===== config.mk =====
export PLATFORM = asap7
export DESIGN_NAME = coin_input_conditioner
export DESIGN_NICKNAME = d
export VERILOG_FILES = /design/src/rtl/coin_input_conditioner.sv
export SDC_FILE = /design/constraint.sdc
export NUM_CORES = 1
export LEC_CHECK = 0
export ABC_AREA = 1
export CAP_MARGIN = 10
export CORE_MARGIN = 1
export CORE_UTILIZATION = 50
export CORNER = TC
export DETAILED_ROUTE_END_ITERATION = 10
export DONT_BUFFER_PORTS = 1
export PLACE_DENSITY = 0.74
export SLEW_MARGIN = 20
export SYNTH_ARGS = -nofsm -noshare
export SYNTH_HDL_FRONTEND = slang
export SYNTH_SLANG_ARGS = --single-unit

===== constraint.sdc =====
# times in ps, capacitances in fF
create_clock -name clock -period 290 [get_ports clock]
set_input_delay 43.5 -clock clock [delete_from_list [all_inputs] [get_ports clock]]
set_output_delay 43.5 -clock clock [all_outputs]
set_load 1 [all_outputs]

===== src/rtl/coin_input_conditioner.sv =====
// Coin-slot front end: synchronizes and debounces three raw sensors,
// emitting one strobe per accepted coin or a reject on overlap.
module coin_input_conditioner #(
  parameter int SYNC_STAGES     = 2,
  parameter int DEBOUNCE_CYCLES = 4
) (
  input  logic clock,
  input  logic reset,
  input  logic rawFive,
  input  logic rawTen,
  input  logic rawTwentyFive,
  output logic fiveCents,
  output logic tenCents,
  output logic twentyFiveCents,
  output logic coinReject,
  output logic busy
);

  localparam int CW = $clog2(DEBOUNCE_CYCLES) + 1;
  localparam logic [CW-1:0] LAST = CW'(DEBOUNCE_CYCLES - 1);
  localparam logic [CW-1:0] CMAX = '1;

  typedef enum logic [2:0] {
    IDLE,
    QUALIFY,
    EMIT,
    REJECT,
    WAIT_RELEASE
  } state_t;

  state_t state;
  logic [CW-1:0] cnt;
  logic [2:0] coin;
  logic [SYNC_STAGES-1:0][2:0] sync;
  logic [2:0] s;
  logic one_hot;
  logic multi;
  logic hit;
  logic other;

  always_ff @(posedge clock or negedge reset) begin
    if (!reset) begin
      sync <= '0;
    end else begin
      sync <= {sync[SYNC_STAGES-2:0],
               {rawTwentyFive, rawTen, rawFive}};
    end
  end

  assign s       = sync[SYNC_STAGES-1];
  assign multi   = (s & (s - 3'd1)) != 3'd0;
  assign one_hot = (s != 3'd0) && !multi;
  assign hit     = |(s & coin);
  assign other   = |(s & ~coin);

  // Outputs are registered from the next state, so they track state exactly.
  always_ff @(posedge clock or negedge reset) begin
    if (!reset) begin
      state           <= WAIT_RELEASE;
      cnt             <= '0;
      coin            <= '0;
      fiveCents       <= 1'b0;
      tenCents        <= 1'b0;
      twentyFiveCents <= 1'b0;
      coinReject      <= 1'b0;
      busy            <= 1'b1;
    end else begin
      fiveCents       <= 1'b0;
      tenCents        <= 1'b0;
      twentyFiveCents <= 1'b0;
      coinReject      <= 1'b0;
      busy            <= 1'b1;
      unique case (state)
        IDLE: begin
          if (one_hot) begin
            coin  <= s;
            cnt   <= CW'(1);
            state <= QUALIFY;
          end else if (multi) begin
            state      <= REJECT;
            coinReject <= 1'b1;
          end else begin
            busy <= 1'b0;
          end
        end
        QUALIFY: begin
          if (!hit) begin
            state <= IDLE;
            busy  <= 1'b0;
          end else if (other) begin
            state      <= REJECT;
            coinReject <= 1'b1;
          end else if (cnt == LAST) begin
            state           <= EMIT;
            fiveCents       <= coin[0];
            tenCents        <= coin[1];
            twentyFiveCents <= coin[2];
          end else if (cnt != CMAX) begin
            cnt <= cnt + CW'(1);
          end
        end
        EMIT, REJECT: begin
          state <= WAIT_RELEASE;
          cnt   <= '0;
        end
        WAIT_RELEASE: begin
          if (s != 3'd0) begin
            cnt <= '0;
          end else if (cnt == LAST) begin
            state <= IDLE;
            cnt   <= '0;
            busy  <= 1'b0;
          end else if (cnt != CMAX) begin
            cnt <= cnt + CW'(1);
          end
        end
        default: begin
          state <= WAIT_RELEASE;
          cnt   <= '0;
        end
      endcase
    end
  end

endmodule


### Word-level counts from Yosys, hierarchy flattened

Cells that the tools add are included.

| storage, ports and cells | value |
|---|---|
| bits of input ports | 5 |
| word-level logic and storage cells | 76 |
| output and inout bits | 5 |
| bits in registers | 20 |

| cells by class | value |
|---|---|
| reduce and logical (&&, ||, !) cells | 10 |
| muxes and demuxes | 38 |
| equality and inequality tests | 12 |
| $add $sub $neg | 2 |
| bitwise gates (word level) | 4 |

Operators by type and width:

| kind | count |
|---|---|
| 3-bit 2-to-1 mux | 14 |
| 1-bit 2-to-1 mux | 20 |
| 3-bit case mux with 3 select lines | 2 |
| 2-bit != test, second input constant | 6 |
| 3-bit bitwise AND | 3 |
| 4-bit AND reduction | 2 |
| 3-bit != test, second input constant | 2 |
| 3-bit nonzero test | 2 |
| 3-bit OR reduction | 2 |
| 4-bit != test, second input constant | 1 |
| 3-bit by 1-bit adder with 3-bit output, second input constant | 1 |
| 3-bit by 1-bit == test with 1-bit output, second input constant | 1 |
| 3-bit by 2-bit == test with 1-bit output, second input constant | 1 |
| 3-bit == test, second input constant | 1 |
| 3-bit logical NOT | 1 |
| 3-bit NOT | 1 |
| 1-bit case mux with 3 select lines | 1 |
| 3-bit by 1-bit subtractor with 3-bit output, second input constant | 1 |
| 1-bit case mux with 2 select lines | 1 |
| 2-bit AND reduction | 1 |
| 1-bit logical AND | 1 |
| 1-bit logical NOT | 1 |

### Logic depth before layout (Yosys ltp)

| logic depth | value |
|---|---|
| depth after elaboration | 7 |
| depth in mapped cells | 7 |
| gate-level depth less buffers | 7 |

### Worst setup path after synthesis

OpenSTA, ideal clock, no wires.

| timing | value |
|---|---|
| path kind | reg2reg |
| start | register sync (netlist bit s[0]) |
| end | register cnt[0] |
| path slack | 62.3 ps |
| buffers on the path | 0 |
| stages on the path, launching flop included | 8 |
| data arrival time | 205.0 ps |
| clock period less this slack | 227.7 ps |
| library setup time | 22.6 ps |
| data required time | 267.4 ps |
| cell sequence | DFFASRHQNx1 NAND2x2 INVx1 NAND2x1 OAI21x1 OAI21x1 OAI21x1 NAND2x1 |

| on the way | value |
|---|---|
| cells in the longest elaborated chain, start to end | 7 |
| elaborated cells on any way between the ends | 16 |
| those cells by class | add/sub (1); eq/ne (3); mux (2); bitwise (3); reduce/logical (7) |

RTL lines:

| what | line | source |
|---|---|---|
| from (decl) | 34 | `logic [SYNC_STAGES-1:0][2:0] sync;` |
| from (signal assigned) | 45 | `sync <= {sync[SYNC_STAGES-2:0],` |
| 3-bit by 1-bit subtractor with 3-bit output | 51 | `assign multi = (s & (s - 3'd1)) != 3'd0;` |
| 3-bit bitwise AND | 51 |  |
| 3-bit nonzero test | 51 |  |
| 1-bit logical NOT | 52 | `assign one_hot = (s != 3'd0) && !multi;` |
| 1-bit logical AND | 52 |  |
| 2-bit != test (no line) | -- |  |
| 4-bit AND reduction (no line) | -- |  |
| to (signal assigned) | 99 | `cnt <= cnt + CW'(1);` |
| to (signal assigned) | 114 | `cnt <= cnt + CW'(1);` |
| to (decl) | 32 | `logic [CW-1:0] cnt;` |

Parallel ways exist; a longest one is shown, timed or not.
A chain may end at the register's enable or synchronous reset.

### Worst setup path in the final report

| timing | value |
|---|---|
| start | register sync (netlist bit s[0]) |
| end | register cnt[1] |

Same word-level chain as after synthesis.

==> flow_summary.toml <==
[global_route]
grt_pass1_vias = 1023
m4_usage_pct = 1.81
grt-busiest-layer = "M3"
grt_remaining_overflow = 0
grt_pass1_wl_um = 430
grt_use_m2_pct = 10.9
grt_usage_pct = 5.68
grt_max_degree = 21
use_m3_pct = 12.6

[clocking]
cts_buffer_depth = 2
cts_sinks = 20
cts_tree = "done"
insertion_delay_ps = 48
cts_setup_buffers = 0
holdBufCountCts = 8
clk_pin_slew_worst_paths_ps = 35
cts_root_buf = "BUFx2"
cts-htree-levels = 1
cts_resized = 0
cts_inserted_buffers = 3

[setup_path]
end_kind = "flip-flop"
path_buf_inv = 1
crit_path_frequent_cell = "OAI21x1"
crit_required_ps = 320
crit_fanout = 5
path_cells = "NAND2x2, INVx1, NAND2x1, OAI21x1, OAI21x1, OAI21x1, NAND2x1"
cp_top_family = "flip-flops"
critPathKind = "reg2reg"
max_stage_delay_ps = 91
critPathSlowestCell = "DFFASRHQNx1"
crit_path_start_kind = "flip-flop"
arrival_ps = 276

[timing]
slew_viol_final = 0
setup_tns_ps = 0
setup_violations = 0
hold_viol = 0
finClkSkew_ps = 4.14
max_freq_ghz = 4.07
grt_setup_unrepaired = "no"
period_needed_ps = 246
period_share_pct = 84.8
relSlewSlack_pct = 72.1
worst_slew_pin_slew_ps = 89.3

[synth]
ys_seq_area_share_pct = 44.8
synth.avg_cell_area_um2 = 0.145
synth.yosys.warnings = 1
ys_ff_latch = 20
yosysTopAreaCell = "DFFASRHQNx1"
yosys-top-cells-area = "DFFASRHQNx1, OAI21x1, NOR2x1"
synth.distinct_cells = 26
yosysTopAreaCellShare_pct = 44.8
synth_area_um2 = 16.9
synth_cells = 117

[floorplan]
die_h_um = 7.82
coreArea_um2 = 32.8
initial_core_util_pct = 51.7
pin_count = 10
rows = 21
chipWidth_um = 7.82
die_area_um2 = 61.1

[layout]
final_util_pct = 60.1
synthToLayoutAreaGrowth_pct = 16.4
nets = 152
final_layout_size_suffix_gt1_share_pct = 18.5
diodes = 0
multi_input_area_um2 = 8.11
final-seq-area_um2 = 7.58
fill_cells = 179

[pwr]
power_uw = 322
powerDensity_nw_per_um2 = 16400
ir_drop_mv = 8.74
p_leak_nw = 11.2

[route]
drtAntennaViolNets = 0
routed_wl_um = 245
dr.pass1.iters = 4
initialDrtViolationCount = 28
vias_per_cell = 5.34
num_vias = 1004
wl_per_cell_um = 1.30
drcViolationCount = 0

[place]
place_hpwl_um = 204
portBuffers = 0
routabilityCongestion = 0.463

[outcome]
status = "complete, no violations"

[min_path]
hold_class = "in2reg"

[job]
drv_cap = 0
==> metrics by stage <==
stage / hold slack [ps] / setup WS, ps / instances / instance area, um2
floorplan: 16.8 / 62.3 / 136 / 17.8
global placement: 18.6 / 52.1 / 176 / 18.8
detailed placement: 18.6 / 48.6 / 176 / 18.8
CTS: 5.27 / 44.0 / 188 / 19.7
global route: 2.93 / 36.1 / 188 / 19.7
finish: 6.81 / 44.1 / 188 / 19.7
==> worst register-to-register path, stage delays in order, from the launching register on <==
cell         delay [ps]
DFFASRHQNx1          91
NAND2x2              30
INVx1                21
NAND2x1              18
OAI21x1              15
OAI21x1              24
OAI21x1              16
NAND2x1              15
==> power by group <==
group	internal, mW	switching, mW
Sequential	0.0926	0.0263
Combinational	0.0650	0.100
Clock	0.0122	0.0258
Total	0.170	0.152
==> registers in the layout, summed over array words and instances (netlist names), 3 cells and up <==
name / cells
s: 3
sync: 3
cnt: 3
state: 3
coin: 3
==> synthesized netlist by cell type <==
| cell | instances |
|---|---|
| OR2x6 | 1 |
| AOI22x1 | 1 |
| AO21x2 | 1 |
| NAND2x2 | 3 |
| OA21x2 | 2 |
| OAI21x1 | 12 |
| NAND2x1 | 12 |
| BUFx2 | 1 |
| DFFASRHQNx1 | 20 |
| NOR2x2 | 4 |
| BUFx3 | 1 |
| OAI22x1 | 1 |
| INVx4 | 1 |
| AOI21x1 | 5 |
| AOI211x1 | 1 |
| NAND3x1 | 5 |
| OR3x1 | 1 |
| INVx1 | 19 |
| NOR3x1 | 1 |
| TIEHIx1 | 1 |
| NOR2x1 | 15 |
| AND3x4 | 1 |
| AO21x1 | 4 |
| INVx2 | 2 |
| AND4x1 | 1 |
| AND3x1 | 1 |
==> cells by family after synthesis <==
group                  Yosys count  share of synthesized area, %
AOI/OAI and AO/OA               27                          18.3
buffers and inverters           24                          7.06
DFF                             20                          44.8
other                            1                         0.258
and+or+nand+nor                 45                          29.5
==> routing by layer <==
metal  part of all wire [%]  wire length, um
M2                       37               90
M3                       56              136
M4                      4.9               12
M5                      2.0                5
M6                        0                0
M7                        0                0
==> placed cells by master, fill, tap and decap left out <==
cell and n:
AND3x1 1, AND3x4 1, AND4x1 1, AO21x1 4, AO21x2 1, AOI211x1 1, AOI21x1 5, AOI22x1 1
BUFx2 11, DFFASRHQNx1 20, INVx1 19, INVx2 2, INVx3 1, INVx4 1, NAND2x1 12, NAND2x2 3
NAND3x1 5, NOR2x1 15, NOR2x2 4, NOR3x1 1, OA21x2 2, OAI21x1 12, OAI22x1 1, OR2x6 1
OR3x1 1, TIEHIx1 20
==> final timing paths <==
check / endpoint / start / slack (ps) / cells after the start
max: cnt[1] / s[0] / 44 / 7
min: sync[0] / rawFive / 7 / 2
max reg2reg: cnt[1] / s[0] / 44 / 7
min reg2reg: s[2] / sync[2] / 46 / 1
max in group asynchronous: state[2] / reset / 225 / 2
min in group asynchronous: fiveCents / reset / 15 / 2
==> cell type report <==
cell class	instances	share of cell area (%)
clock inverters	1	0.370
multi-input cells	72	41.2
well taps	42	6.22
inverters	22	5.26
clock buffers	3	1.11
tie cells	20	4.44
repair buffers	8	2.96
flip-flops and latches	20	38.5
Power figures use the tool's default switching activity.
